[src/rtl/vsq_accumulator.sv]
`default_nettype none
// +------------------------------------------------------------------------+
// | vsq_accumulator: sums a run of VSQ-scaled partial sums into one         |
// | saturating dot-product result on a valid/ready port.  Rev 1.0           |
// +------------------------------------------------------------------------+
module vsq_accumulator #(
  parameter int IN_W  = 24,
  parameter int ACC_W = 32,
  parameter int CNT_W = 8
) (
  input  logic             clk,
  input  logic             rst,
  input  logic             flush,
  input  logic [CNT_W-1:0] num_vec,
  input  logic             in_valid,
  output logic             in_ready,
  input  logic [IN_W-1:0]  partial_sum_in,
  output logic             out_valid,
  input  logic             out_ready,
  output logic [ACC_W-1:0] acc_out,
  output logic             out_sat
);

  typedef enum logic [0:0] {
    ACCUM = 1'b0,
    DONE  = 1'b1
  } state_t;

  state_t           state_q, state_d;
  logic [ACC_W-1:0] acc_q, acc_d;
  logic [CNT_W-1:0] cnt_q, cnt_d;
  logic [CNT_W-1:0] len_q, len_d;
  logic             sat_q, sat_d;

  logic             w_beat;
  logic             w_first;
  logic             w_last;
  logic [CNT_W-1:0] w_len;
  logic [ACC_W-1:0] w_in_ext;
  logic [ACC_W:0]   w_sum;

  assign in_ready  = (state_q == ACCUM);
  assign out_valid = (state_q == DONE);
  assign acc_out   = acc_q;
  assign out_sat   = sat_q;

  assign w_beat   = in_valid & in_ready;
  assign w_first  = (cnt_q == '0);
  assign w_in_ext = ACC_W'(partial_sum_in);
  assign w_sum    = {1'b0, acc_q} + {1'b0, w_in_ext};

  // Group length is taken from num_vec only on the first beat; zero means one.
  assign w_len  = w_first ? ((num_vec == '0) ? CNT_W'(1) : num_vec) : len_q;
  assign w_last = (cnt_q == (w_len - CNT_W'(1)));

  always_comb begin
    state_d = state_q;
    acc_d   = acc_q;
    cnt_d   = cnt_q;
    len_d   = len_q;
    sat_d   = sat_q;

    case (state_q)
      ACCUM: begin
        if (w_beat) begin
          cnt_d = w_last ? '0 : (cnt_q + CNT_W'(1));
          if (w_first) begin
            len_d = w_len;
            acc_d = w_in_ext;
            sat_d = 1'b0;
          end else if (sat_q || w_sum[ACC_W]) begin
            acc_d = '1;
            sat_d = 1'b1;
          end else begin
            acc_d = w_sum[ACC_W-1:0];
          end
          if (w_last) begin
            state_d = DONE;
          end
        end
      end
      DONE: begin
        if (out_ready) begin
          state_d = ACCUM;
        end
      end
      default: state_d = ACCUM;
    endcase

    // Abort wins over any beat or pending result in the same cycle.
    if (flush) begin
      state_d = ACCUM;
      cnt_d   = '0;
      acc_d   = '0;
      sat_d   = 1'b0;
    end
  end

  always_ff @(posedge clk) begin
    if (rst) begin
      state_q <= ACCUM;
      acc_q   <= '0;
      cnt_q   <= '0;
      len_q   <= '0;
      sat_q   <= 1'b0;
    end else begin
      state_q <= state_d;
      acc_q   <= acc_d;
      cnt_q   <= cnt_d;
      len_q   <= len_d;
      sat_q   <= sat_d;
    end
  end

endmodule
`default_nettype wire

[config.mk]
export PLATFORM = ihp-sg13g2
export DESIGN_NAME = vsq_accumulator
export DESIGN_NICKNAME = d
export VERILOG_FILES = /design/src/rtl/vsq_accumulator.sv
export SDC_FILE = /design/constraint.sdc
export NUM_CORES = 1
export LEC_CHECK = 0
export ABC_CLOCK_PERIOD_IN_PS = 2000
export BUFFER_PORTS_ARGS = -buffer_cell sg13g2_buf_4
export CORE_MARGIN = 20
export CORE_UTILIZATION = 53
export DETAILED_ROUTE_END_ITERATION = 10
export PLACE_DENSITY = 0.79
export REMOVE_ABC_BUFFERS = 1
export SYNTH_ARGS = -nofsm -noshare
export SYNTH_HDL_FRONTEND = slang
export SYNTH_SLANG_ARGS = --single-unit
[constraint.sdc]
create_clock -name clk -period 2 [get_ports clk]
set_input_delay 0.2 -clock clk [delete_from_list [all_inputs] [get_ports clk]]
set_output_delay 0.2 -clock clk [all_outputs]
set_load 0.05 [all_outputs]
==> flow_results.org, run 1 <==
** Outcome
- Outcome :: complete, but fails checks
- Violations in the final reports :: negative setup slack

** Placed design
- Worst slack at placement :: -0.1696 ns
- Final Wtd Congestion :: roughly 0.54
- In this run the tool buffered the top-level ports with just over 70 buffer cells.
- DP Area :: about 0.0094 mm^2
- Total half-perimeter wirelength after legalization and detailed placement :: between 10,000 and 15,000 um

** Worst setup path
- Max Fanout on Critical Path :: 4
- At the worst endpoint, the required time is 2.12 ns.
- The critical path is of the flip-flop to flip-flop type.
- Critical Path AT :: approximately 2.3 ns
- Startpoint class of the critical path :: flip-flop
- STA classifies the critical path endpoint as a flip-flop.
- Together, buffers and inverters on the worst path number 2.
- On the critical path the largest part of the delay comes from compound AO/OA/AOI/OAI gates.
- The signal on the critical path passes through or2_1 > a221oi_1 > nor4_2 > a21o_1 > or4_1 > o21ai_1 > buf_1 > a22oi_1 > buf_1 > or4_1 > o21ai_1 > a221oi_1 > mux2_1.
- The largest single stage delay on the critical path is between 0.2 and 0.3 ns.
- Cell at the slowest stage of the critical path :: sg13g2_or4_1

** Power
- Switching pwr :: roughly 0.52 mW
- For this design the ratio of total power to cell area is 227.4 mW/mm^2.
- Clk network pwr share :: 0.185
- Of the total power, the share spent switching nets is 0.2292.
- For this design the static power due to leakage is approximately 280 nW.
- Of the total power, registers draw 0.617.
- Maximum vdd ir drop :: roughly 3400 uV
- Summing internal, switching and leakage power gives around 2.3 mW.
- Comb power frac :: 0.198
- Power Internal :: between 1.5 and 2 mW

** STA
- Least-Margin Pin Slew :: about 0.24 ns
- RSZ-0062 raised after global routing :: yes
- Hold violation count in the final report :: 0
- In the finished design, the share of the clock period the worst path needs comes to 1.078.
- Slew margin rel. :: 0.9060
- Minimum clock period :: about 2.2 ns
- F_max :: around 0.46 GHz
- The number of slew-limit violations in the final report came to 0.
- Worst clock skew :: around 0.0094 ns
- The max-fanout violation count is 0.
- Setup violations remaining at the end of the flow were counted as 28.
- Setup slack on the critical path of the routed design comes to -0.1561 ns.

** Logic synthesis
- Of the total synthesized cell area, the portion taken by XOR and XNOR cells is 0.05926.
- Simple-gate share of the synthesized area :: 0.2617
- The fraction of the mapped netlist area in compound gates was 0.2298.
- Synthesis produced a netlist whose cell count is around 580.
- The average instance in the mapped netlist occupies between 10 and 15 um^2.
- In this run, distinct cell masters in the synthesized netlist total 33.
- Seq cells post-synth :: 50
- After synthesis, the largest family of logic cells by area is simple AND/OR/NAND/NOR gates.
- Count of yosys warnings during synthesis :: 1
- The portion of synthesized area spent on multiplexers is 0.05496.
- The mapped netlist covers ~0.0076 mm^2.
- Fraction of the yosys area taken by sequential cells :: 0.3226

** Clocking
- CTS Hold Bufs :: 0
- Buffers inserted during clock tree synthesis total 9.
- H-Tree Level Count :: 3
- CTS tree :: done
- CTS Sinks :: 50
- Buffers from clock root to sink, at most :: 2
- The later pin in the worst-skew pair is clocked with a latency of about 0.24 ns.
- After clock tree synthesis, the clock-pin slew on the worst setup and hold paths is ~0.060 ns.
- In this run the clock root is driven by a sg13g2_buf_4.

** Floorplanning
- After floorplanning, the core was divided into 30 placement rows.
- The core region is 0.01355 mm^2.
- Top Ports :: 72
- For this configuration, the core starts out at a cell density of 0.5602.
- Well-tap cell count :: 0
- The floorplan step defined a die boundary enclosing 0.02550 mm^2.
- Die Span X :: between 150 and 200 um
- Measured along the y axis, the die boundary spans 159.7 um.

** Route
- DRT iter0 DRCs :: roughly 380
- For this block, the routed nets add up to 18,180 um of wire.
- Router iterations before antenna repair :: 5
- In this run the remaining antenna-violating nets after routing total 0.
- After detailed routing, the average wire length per cell comes to between 20 and 25 um.
- The routed layout has about 4.9k vias.
- In the routed design, unresolved DRC markers number 0.
- Mean number of vias per cell :: ~6.1

** Global route
- Entering global routing, the biggest net connects 9 pins.
- The first global-routing pass estimated approximately 28,000 um of wire.
- The total overflow left after global routing is 0.
- The initial antenna violation count was 0.
- The number of global-route vias before repair is 4,533.
- Overall Global Routing Usage :: 0.09120

** Finish
- In the final layout, the share of cells above drive strength 1 is 0.1677.
- Final core area utilization :: 0.7378
- Layout Cell Area excl Fill :: approximately 0.01 mm^2
- The library cell used most frequently in the layout, excluding fill and tap cells, is sg13g2_buf_1.
- Final nets :: roughly 830
- The number of antenna diodes in the final layout is 0.
- The area growth from synthesis to layout is 31.68%.
- Most frequent cells in the layout :: sg13g2_buf_1 (114), sg13g2_buf_4 (80), sg13g2_o21ai_1 (77), sg13g2_nand2_1 (63), sg13g2_nor2_1 (51)

** Run
- The tool flagged a number of max-cap violations equal to 0.

** Worst hold path
- Min-Delay Path Class :: primary input to flip-flop
==> metrics by stage <==
step / hold slack (ns) / TNS (ns) / cells
finish: 0.1383 / -2.716 / 799
CTS: 0.1273 / -0.9522 / 786
global placement: 0.2863 / -1.248 / 758
global route: 0.1153 / -8.866 / 799
detailed placement: 0.2914 / -3.370 / 758
floorplan: 0.2527 / -17.66 / 584
==> cell type report <==
| type | instances | area [um^2] |
|---|---|---|
| clock buffers | 9 | 130.6 |
| clock inverters | 6 | 32.66 |
| fillers | 653 | 3554 |
| inverters | 27 | 147.0 |
| multi-input cells | 457 | 4768 |
| flip-flops and latches | 50 | 2462 |
| tie cells | 50 | 362.9 |
| repair buffers | 200 | 2096 |
==> cells in the mapped netlist <==
| cell type | instances | area share |
|---|---|---|
| sg13g2_or2_1 | 11 | 0.013 |
| sg13g2_nand4_1 | 2 | 0.0029 |
| sg13g2_and2_1 | 21 | 0.025 |
| sg13g2_nand2_2 | 1 | 0.0014 |
| sg13g2_a22oi_1 | 9 | 0.013 |
| sg13g2_xnor2_1 | 17 | 0.032 |
| sg13g2_nand3_1 | 18 | 0.022 |
| sg13g2_a21o_1 | 10 | 0.017 |
| sg13g2_or4_1 | 3 | 0.0057 |
| sg13g2_buf_1 | 44 | 0.042 |
| sg13g2_nor2b_1 | 1 | 0.0012 |
| sg13g2_buf_4 | 2 | 0.0038 |
| sg13g2_or3_1 | 1 | 0.0017 |
| sg13g2_mux2_1 | 23 | 0.055 |
| sg13g2_buf_8 | 1 | 0.0031 |
| sg13g2_tiehi | 1 | 0.00096 |
| sg13g2_nand3b_1 | 6 | 0.010 |
| sg13g2_dfrbpq_1 | 50 | 0.32 |
| sg13g2_nor4_1 | 6 | 0.0086 |
| sg13g2_nand2_1 | 67 | 0.064 |
| sg13g2_inv_1 | 27 | 0.019 |
| sg13g2_o21ai_1 | 77 | 0.092 |
| sg13g2_nor3_1 | 21 | 0.025 |
| sg13g2_xor2_1 | 14 | 0.027 |
| sg13g2_nor2_1 | 54 | 0.052 |
| sg13g2_a221oi_1 | 26 | 0.050 |
| sg13g2_a21oi_1 | 49 | 0.059 |
| sg13g2_and4_1 | 2 | 0.0038 |
| sg13g2_nor2_2 | 1 | 0.0014 |
| sg13g2_nand2b_1 | 11 | 0.013 |
| sg13g2_nor4_2 | 1 | 0.0029 |
| sg13g2_buf_2 | 2 | 0.0024 |
| sg13g2_and3_1 | 5 | 0.0084 |
==> state kept, by name, indices dropped and copies added, names as in the netlist <==
register,flops
out_sat,1
acc_out,32
cnt_q,8
len_q,8
out_valid,1
==> path summary, 6_finish.rpt <==
path / from / to / slack [ns] / cells after the start
min reg2reg: len_q[4] / len_q[4] / 0.30 / 2
min: num_vec[4] / len_q[4] / 0.14 / 3
max: acc_out[7] / acc_out[19] / -0.16 / 13
max reg2reg: acc_out[7] / acc_out[19] / -0.16 / 13
==> timing repair <==
action / 4_1_cts / 5_1_grt
cloned: 0 / 0
setup endpoints to repair: 31 / 42
pin swaps: 18 / 44
setup buffers: 13 / 18
resized for setup: 10 / 42
==> worst reg2reg max path: cells and delay by family (launching register included) <==
family	cells	stage delay, ns
AOI/OAI and AO/OA	6	0.79
and+or+nand+nor	4	0.71
buffers and inverters	2	0.21
DFF	1	0.20
muxes	1	0.13
==> cell families after synthesis <==
family                    Yosys count
other                               1
xor gates and xnor gates           31
DFF                                50
muxes                              23
buffers and inverters              76
AOI/OAI and AO/OA                 171
and+or+nand+nor                   232
==> routing by layer <==
metal	vias up	share of wire	routed length [um]	track usage
Metal5	-	0.00039	7	0
Metal4	2	0.073	1327	0.004232
Metal3	279	0.41	7481	0.1351
Metal2	2151	0.52	9365	0.2384
Metal1	2447	-	-	-
==> power groups by stage <==
stage	registers (mW)	clock network (mW)	logic, mW
after floorplan	1.45	0	0.206
after global placement	1.42	0	0.397
after detailed placement	1.42	0	0.413
after CTS	1.40	0.433	0.426
after global routing	1.40	0.464	0.488
final	1.40	0.420	0.450
No activity file was read; power rests on OpenSTA's default activity.
==> run 2, diff against run 1 <==
--- a/config.mk
+++ b/config.mk
@@ -6,9 +6,10 @@
 export NUM_CORES = 1
 export LEC_CHECK = 0
 export ABC_CLOCK_PERIOD_IN_PS = 2000
-export BUFFER_PORTS_ARGS = -buffer_cell sg13g2_buf_4
+export BUFFER_PORTS_ARGS = -buffer_cell sg13g2_buf_2
 export CORE_MARGIN = 20
 export CORE_UTILIZATION = 53
+export CTS_CLUSTER_DIAMETER = 60
 export DETAILED_ROUTE_END_ITERATION = 10
 export PLACE_DENSITY = 0.79
 export REMOVE_ABC_BUFFERS = 1
==> run 2 against run 1 <==
  * Fmax increased by 0.82%
  * Clock power up 1%
  * Register-to-register slack gained 0.02 ns
  * Sequential power barely moved
  * The run still ends with negative setup slack unresolved
  * Non-clock buffer count shrank 4
  * Core utilization shrank 3.8 points
  * Die area unchanged
==> flow_results.org, run 2 (synthesis results as in run 1) <==
** Outcome
- Outcome: complete, but fails checks (unchanged).
- Violations in the final reports: negative setup slack (unchanged).

** Power
- The part of the total power dissipated in combinational logic is 0.183 (was 0.198).
- The static leakage was 293.9 nW (was 281.7 nW).
- Switching pwr :: 0.5170 mW (was 0.5213 mW)
- The internal power consumption came to 1.720 mW (was 1.752 mW).
- The worst IR drop on VDD was 5288 uV (was 3434 uV).
- Power density relative to cell area :: 235.9 mW/mm^2 (was 227.4 mW/mm^2)
- Share of power burned in registers :: 0.627 (was 0.617)
- The switching part of the total is 0.2311 (was 0.2292).
- Clk network pwr share :: 0.190 (was 0.185)

** STA
- The relative slew slack came to 0.8407 (was 0.9060).
- Post-Route Setup TNS :: -2.078 ns (was -2.716 ns)
- RSZ-0062 raised after global routing :: yes (unchanged)
- The highest attainable clock frequency came to 0.4676 GHz (was 0.4638 GHz).
- The minimum setup slack in the final design is -0.1386 ns (was -0.1561 ns).
- The total of endpoints with negative setup slack in the final report came to 30 (was 28).
- The final hold violation count came to 0 (unchanged).
- Final Max Tran Viols :: 0 (unchanged)
- Minimum clock period :: 2.139 ns (was 2.156 ns)
- Worst clock skew :: 0.008804 ns (was 0.009395 ns)
- The portion of the clock cycle consumed by the worst path in the final layout was 1.069 (was 1.078).
- The slew at the pin closest to its max-slew limit was 0.3994 ns (was 0.2358 ns).
- Pins over their fanout limit :: 0 (unchanged)

** Clocking
- The number of sinks handled by clock tree synthesis was 50 (unchanged).
- CTS Hold Bufs :: 0 (unchanged)
- Buffers from clock root to sink, at most :: 2 (unchanged)
- Library cell used as clock root buffer :: sg13g2_buf_4 (unchanged)
- The TritonCTS clock tree is done (unchanged).
- Total clock buffers created by CTS :: 9 (unchanged)
- The CTS clock-pin slew for the worst setup and hold paths is 0.06 ns (about the same).
- H-Tree Level Count :: 3 (unchanged)
- Clock latency of the later-clocked register in the worst-skew pair :: 0.24 ns (about the same)

** Finish
- The filler cell count in the final layout is 718 (was 653).
- Final nets :: 828 (was 832)
- The flip-flop count of the largest register, all copies and words added is 32 (unchanged).
- Layout Cell Area excl Fill :: 0.009486 mm^2 (was 0.009999 mm^2)
- Most frequent cells in the layout: sg13g2_buf_1 (110), sg13g2_buf_2 (80), sg13g2_o21ai_1 (77), sg13g2_nand2_1 (63), sg13g2_nor2_1 (52) (was sg13g2_buf_1 (114), sg13g2_buf_4 (80), sg13g2_o21ai_1 (77), sg13g2_nand2_1 (63), sg13g2_nor2_1 (51)).
- The area taken by multi-input logic gates is 0.004719 mm^2 (was 0.004768 mm^2).
- The final standard cell utilization of the core came to 0.6999 (was 0.7378).
- Number of diodes added for antenna fixing :: 0 (unchanged)
- Fraction of layout instances using a drive strength above 1 :: 0.1535 (was 0.1677)
- Commonest non-fill, non-tap cell in the layout :: sg13g2_buf_1 (unchanged)
- The synthesis-to-finish area growth is 24.92% (was 31.68%).
- Area occupied by registers :: 0.002455 mm^2 (was 0.002462 mm^2)

** Route
- The first-pass iteration count of the detailed router was 4 (was 5).
- The total routed wire length on the Metal2 layer is 9078 um (was 9365 um).
- Total via count in the routed design :: 4,741 (was 4,879)
- Length of routed Metal3 wiring :: 7539 um (was 7481 um)
- Number of nets still failing antenna checks after routing :: 0 (unchanged)
- Routed wire length :: 17,600 um (was 18,180 um)
- The final routed wire length divided by cell count came to 22.14 um (was 22.75 um).
- DRT iter0 DRCs :: 310 (was 381)
- Drt drc :: 0 (unchanged)
- Mean number of vias per cell :: 5.964 (was 6.106)
- The routed length on Metal4 came to 985 um (was 1327 um).

** Worst setup path
- Buffering stage count on the worst path with inverters included :: 2 (unchanged)
- Max Fanout on Critical Path :: 6 (was 4)
- The required time at the worst-slack endpoint came to 2.11 ns (was 2.12 ns).
- The family with the most delay on the worst path was compound AO/OA/AOI/OAI gates (unchanged).
- The slowest stage cell on the critical path was sg13g2_a221oi_1 (was sg13g2_or4_1).
- The delay of the slowest cell on the worst path is 0.23 ns (was 0.27 ns).
- CP Cell Sequence :: a21o_1 > a221oi_1 > o21ai_1 > a21o_1 > and4_1 > o21ai_1 > a22oi_1 > nor4_2 > buf_1 > buf_8 > nand4_1 > a21oi_1 > nor3_1 (was or2_1 > a221oi_1 > nor4_2 > a21o_1 > or4_1 > o21ai_1 > buf_1 > a22oi_1 > buf_1 > or4_1 > o21ai_1 > a221oi_1 > mux2_1)
- The kind of critical path is flip-flop to flip-flop (unchanged).
- Startpoint class of the critical path :: flip-flop (unchanged)
- Critical Path AT :: 2.25 ns (was 2.28 ns)
- The kind of end point of the critical path is a flip-flop (unchanged).

** Floorplanning
- Top Ports :: 72 (unchanged)
- Height of the die :: 159.7 um (unchanged)
- The effective utilization at floorplan is 0.5602 (unchanged).
- Row count :: 30 (unchanged)
- Core ar. :: 0.01355 mm^2 (unchanged)
- Die Span X :: 159.7 um (unchanged)
- Well-tap cell count :: 0 (unchanged)
- Die Outline Area :: 0.02550 mm^2 (unchanged)

** Placed design
- Final Wtd Congestion :: 0.5442 (was 0.5424)
- The number of buffers added on ports came to 71 (unchanged).
- The placed cell area was 0.008983 mm^2 (was 0.009359 mm^2).
- Total half-perimeter wirelength after legalization and detailed placement :: 13,840 um (was 14,200 um)
- The worst slack after detailed placement was -0.1806 ns (was -0.1696 ns).

** Global route
- Total congestion overflow after global routing :: 0 (unchanged)
- Number of antenna violations at the first check in global routing :: 0 (unchanged)
- Pin count of the biggest net entering global routing :: 9 (unchanged)
- First-pass GRT wire length :: 27,500 um (was 27,860 um)
- Overall Global Routing Usage :: 0.08947 (was 0.09120)
- The number of global-route vias before repair was 4,509 (was 4,533).

** Worst hold path
- Min-Delay Path Class :: primary input to flip-flop (unchanged)

** Run
- The max capacitance violation total came to 0 (unchanged).
==> run 2: worst register-to-register path: stages (launching register included) <==
cell and delay, ns:
sg13g2_dfrbpq_2 0.20, sg13g2_a21o_1 0.12, sg13g2_a221oi_1 0.23, sg13g2_o21ai_1 0.15, sg13g2_a21o_1 0.16, sg13g2_and4_1 0.11, sg13g2_o21ai_1 0.16, sg13g2_a22oi_1 0.14
sg13g2_nor4_2 0.23, sg13g2_buf_1 0.15, sg13g2_buf_8 0.09, sg13g2_nand4_1 0.11, sg13g2_a21oi_1 0.12, sg13g2_nor3_1 0.06
==> run 2: layer usage <==
metal | track usage | vias to the layer above | part of all wire
Metal2 | 0.2259 | 2110 | 0.52
Metal3 | 0.1402 | 187 | 0.43
Metal1 | - | 2444 | -
Metal4 | 0.002116 | 0 | 0.056
Metal5 | 0 | - | 0
==> run 2: area by class of cell <==
cell class              count  share of cell area
clock buffers               9             0.01377
clock inverters             6            0.003443
inverters                  27             0.01549
multi-input cells         457              0.4975
flip-flops and latches     50              0.2588
tie cells                  50             0.03826
repair buffers            196              0.1727
==> run 2: stage by stage <==
step,cells,hold slack (ns),total power [mW]
6_report,795,0.1516,2.237
5_1_grt,795,0.1348,2.325
4_1_cts,788,0.1368,2.238
3_5_place_dp,759,0.2928,1.810
3_3_place_gp,759,0.2871,1.793
2_1_floorplan,584,0.2527,1.657
==> run 2: worst paths after layout <==
path / from / to / slack [ns] / cells after the start
max: acc_out[0] / acc_out[26] / -0.14 / 13
min: num_vec[4] / len_q[4] / 0.15 / 3
min reg2reg: len_q[4] / len_q[4] / 0.31 / 2
max reg2reg: acc_out[0] / acc_out[26] / -0.14 / 13
==> run 2: power groups by stage <==
stage | logic [mW] | registers, mW | clock network, mW
after global placement | 0.372 | 1.42 | 0
after CTS | 0.396 | 1.40 | 0.440
after detailed placement | 0.388 | 1.42 | 0
final | 0.410 | 1.40 | 0.425
after global routing | 0.449 | 1.40 | 0.473
after floorplan | 0.206 | 1.45 | 0
==> run 2: timing repair <==
item,in CTS,in global routing
resized for setup,11,26
setup buffers,14,8
pin swaps,16,30
setup endpoints to repair,30,42
gates cloned,0,0
==> run 3, diff against run 2 <==
--- a/config.mk
+++ b/config.mk
@@ -11,7 +11,7 @@
 export CORE_UTILIZATION = 53
 export CTS_CLUSTER_DIAMETER = 60
 export DETAILED_ROUTE_END_ITERATION = 10
-export PLACE_DENSITY = 0.79
+export PLACE_DENSITY = 0.82
 export REMOVE_ABC_BUFFERS = 1
 export SYNTH_ARGS = -nofsm -noshare
 export SYNTH_HDL_FRONTEND = slang
==> run 3 against run 2 <==
  * The run still ends with negative setup slack unresolved
  * Fmax fell by 2.1%
  * Clock skew fell by 0.0014 ns
  * Clock power barely moved
  * Worst setup slack got worse by 0.046 ns
  * Global-route usage rose by 0.55 points
  * Cell count rose by 0.38%
  * Via count rose by 3.6%
  * Sequential share of layout area fell by 0.36 points
  * Die area did not move
  * Sequential cell count did not move
  * Design area rose by 1.3%
==> flow_results.org, run 3 (synthesis results as in run 1) <==
** Outcome
- Outcome: complete, but fails checks (unchanged).
- Violations in the final reports :: negative setup slack (unchanged)

** Clocking
- CTS Sinks :: 50 (unchanged)
- The TritonCTS clock tree is done (unchanged).
- Library cell used as clock root buffer :: sg13g2_buf_4 (unchanged)
- The hold buffer count at CTS was 0 (unchanged).
- The clock latency on the worst-skew pair was 0.24 ns (about the same).
- The H-tree depth is 3 (unchanged).
- Total clock buffers created by CTS :: 9 (unchanged)
- Buffers from clock root to sink, at most :: 2 (unchanged)
- The CTS clock-pin slew for the worst setup and hold paths was 0.05 ns (was 0.06 ns).

** Worst setup path
- The worst-case reg-to-reg path depth came to 14 (was 13).
- Worst R2R End :: acc_out[10] (was acc_out[26])
- Sort of element at the end of the critical path :: flip-flop (unchanged)
- The slack of the worst reg-to-reg path came to -0.18 ns (was -0.14 ns).
- The termination of the worst setup path is acc_out[10] (was acc_out[26]).
- The kind of launch point of the worst setup path is a flip-flop (unchanged).
- Crit Path Class :: flip-flop to flip-flop (unchanged)
- The required time at the worst-slack endpoint was 2.11 ns (about the same).
- Reg-to-reg critical path startpoint :: acc_out[0] (unchanged)
- Start point of the critical path :: acc_out[0] (unchanged)
- Critical Path AT :: 2.29 ns (was 2.25 ns)
- Max Fanout on Critical Path :: 6 (unchanged)

** Power
- The static leakage is 293.9 nW (about the same).
- Maximum vdd ir drop :: 4457 uV (was 5288 uV)
- Power density relative to cell area :: 234.7 mW/mm^2 (was 235.9 mW/mm^2)
- The total design power is 2.255 mW (was 2.237 mW).

** Finish
- Commonest non-fill, non-tap cell in the layout :: sg13g2_buf_1 (unchanged)
- The number of nets in the final layout is 831 (was 828).
- Count of fill cells added during filler insertion :: 691 (was 718)
- The flip-flop count of the largest register, all copies and words added came to 32 (unchanged).
- Fraction of layout instances using a drive strength above 1 :: 0.1591 (was 0.1535)
- Most frequent cells in the layout :: sg13g2_buf_1 (111), sg13g2_buf_2 (81), sg13g2_o21ai_1 (77), sg13g2_nand2_1 (65) (was sg13g2_buf_1 (110), sg13g2_buf_2 (80), sg13g2_o21ai_1 (77), sg13g2_nand2_1 (63), sg13g2_nor2_1 (52))
- Post-synthesis to final-layout area growth :: 26.50% (was 24.92%)
- Final core area utilization :: 0.7087 (was 0.6999)
- The count of antenna diodes in the layout was 0 (unchanged).

** Worst hold path
- Min-Delay Path Class :: primary input to flip-flop (unchanged)
- The cell count of the worst hold path came to 3 (unchanged).

** Route
- The remaining design rule violation count was 0 (unchanged).
- Metal2 wire length :: 9820 um (was 9078 um)
- Number of nets still failing antenna checks after routing :: 0 (unchanged)
- Routed wire length :: 18,860 um (was 17,600 um)
- Total via count in the routed design :: 4,914 (was 4,741)
- The first-pass iteration count of the detailed router was 5 (was 4).
- DRT iter0 DRCs :: 371 (was 310)
- The average via count per standard cell came to 6.158 (was 5.964).
- Post-detailed-route wirelength per cell :: 23.63 um (was 22.14 um)
- The Metal3 wire length came to 7486 um (was 7539 um).
- The routed length on Metal4 came to 1521 um (was 985 um).

** Placed design
- Total half-perimeter wirelength after legalization and detailed placement :: 14,540 um (was 13,840 um)
- Final Wtd Congestion :: 0.5449 (was 0.5442)
- The number of buffers added on ports came to 71 (unchanged).

** Floorplanning
- The horizontal die dimension came to 159.7 um (unchanged).
- Die Outline Area :: 0.02550 mm^2 (unchanged)
- Starting density of the core :: 0.5602 (unchanged)
- Top Ports :: 72 (unchanged)
- Well-tap cell count :: 0 (unchanged)
- Row count :: 30 (unchanged)
- The floorplan core area is 0.01355 mm^2 (unchanged).
- Height of the die :: 159.7 um (unchanged)

** Global route
- The initial antenna violation count came to 0 (unchanged).
- First-pass GRT wire length :: 28,670 um (was 27,500 um)
- The maximum number of pins on one net before global-route repair is 9 (unchanged).
- Via count of the first global-routing pass :: 4,518 (was 4,509)
- The global-route congestion overflow total came to 0 (unchanged).
- The overall global routing resource usage was 0.09496 (was 0.08947).

** STA
- Least-Margin Pin Slew :: 0.3504 ns (was 0.3994 ns)
- The final setup TNS is -2.034 ns (was -2.078 ns).
- The total of endpoints with negative setup slack in the final report is 25 (was 30).
- The portion of the clock cycle consumed by the worst path in the final layout was 1.092 (was 1.069).
- F_max :: 0.4577 GHz (was 0.4676 GHz)
- RSZ-0062 raised after global routing :: yes (unchanged)
- The minimum setup slack in the final design is -0.1849 ns (was -0.1386 ns).
- Worst hold slack :: 0.1496 ns (was 0.1516 ns)
- Worst clock skew :: 0.007423 ns (was 0.008804 ns)
- The max-fanout violation count came to 0 (unchanged).
- The number of slew-limit violations in the final report was 0 (unchanged).
- Minimum clock period :: 2.185 ns (was 2.139 ns)
- Slew margin rel. :: 0.8603 (was 0.8407)
- The final hold violation count is 0 (unchanged).

** Run
- The max capacitance violation total came to 0 (unchanged).
## run 3: repair_timing
item	in CTS	in global routing
hold endpoints to repair	0	0
setup buffers	23	10
pin swaps	36	34
resized for setup	16	33
cloned	0	0
endpoints found under the setup margin	35	42
## run 3: worst min-delay path by stage
stage               start  endpoint  slack (ns)
4_1_cts        num_vec[6]  len_q[6]        0.13
6_report       num_vec[6]  len_q[6]        0.15
5_1_grt        num_vec[6]  len_q[6]        0.12
3_3_place_gp     len_q[4]  len_q[4]        0.29
3_5_place_dp     len_q[4]  len_q[4]        0.29
2_1_floorplan         rst  len_q[1]        0.25
## run 3: layer usage
layer   part of all wire  vias to the layer above  global-route usage
Metal2              0.52                     2170              0.2578
Metal1                 -                     2447                   -
Metal4             0.081                        6            0.004408
Metal5            0.0016                        -                   0
Metal3              0.40                      291              0.1333
## run 3: cell type report
class | count | area, um^2 | share of cell area
multi-input cells | 457 | 4754 | 0.4949
tie cells | 50 | 362.9 | 0.03778
flip-flops and latches | 50 | 2451 | 0.2552
clock buffers | 9 | 130.6 | 0.01360
clock inverters | 6 | 32.66 | 0.003400
repair buffers | 199 | 1727 | 0.1798
inverters | 27 | 147.0 | 0.01530
## run 3: per-stage QoR
step                cell area (um^2)  cells  worst slack (ns)
floorplan                       7559    584           -0.7114
global placement                8938    755           -0.1114
detailed placement              8938    755           -0.2770
CTS                             9346    791          -0.09508
global route                    9605    798           -0.3540
finish                          9605    798           -0.1849
## run 3: report_power, final
part	total, mW	switching, mW	internal, mW
combinational	0.429	0.260	0.169
sequential	1.40	0.0201	1.38
clock	0.423	0.248	0.176
total	2.25	0.528	1.73
## run 3: critical path, cell delays in order, from the launching register on
cell and delay (ns):
sg13g2_dfrbpq_2 0.20, sg13g2_a21o_1 0.12, sg13g2_a221oi_1 0.22, sg13g2_o21ai_1 0.13
sg13g2_a21o_1 0.14, sg13g2_and4_1 0.11, sg13g2_o21ai_1 0.20, sg13g2_a22oi_1 0.16
sg13g2_nor4_2 0.16, sg13g2_buf_2 0.14, sg13g2_nand2_2 0.07, sg13g2_buf_8 0.10
sg13g2_buf_16 0.07, sg13g2_o21ai_1 0.13, sg13g2_a221oi_1 0.12
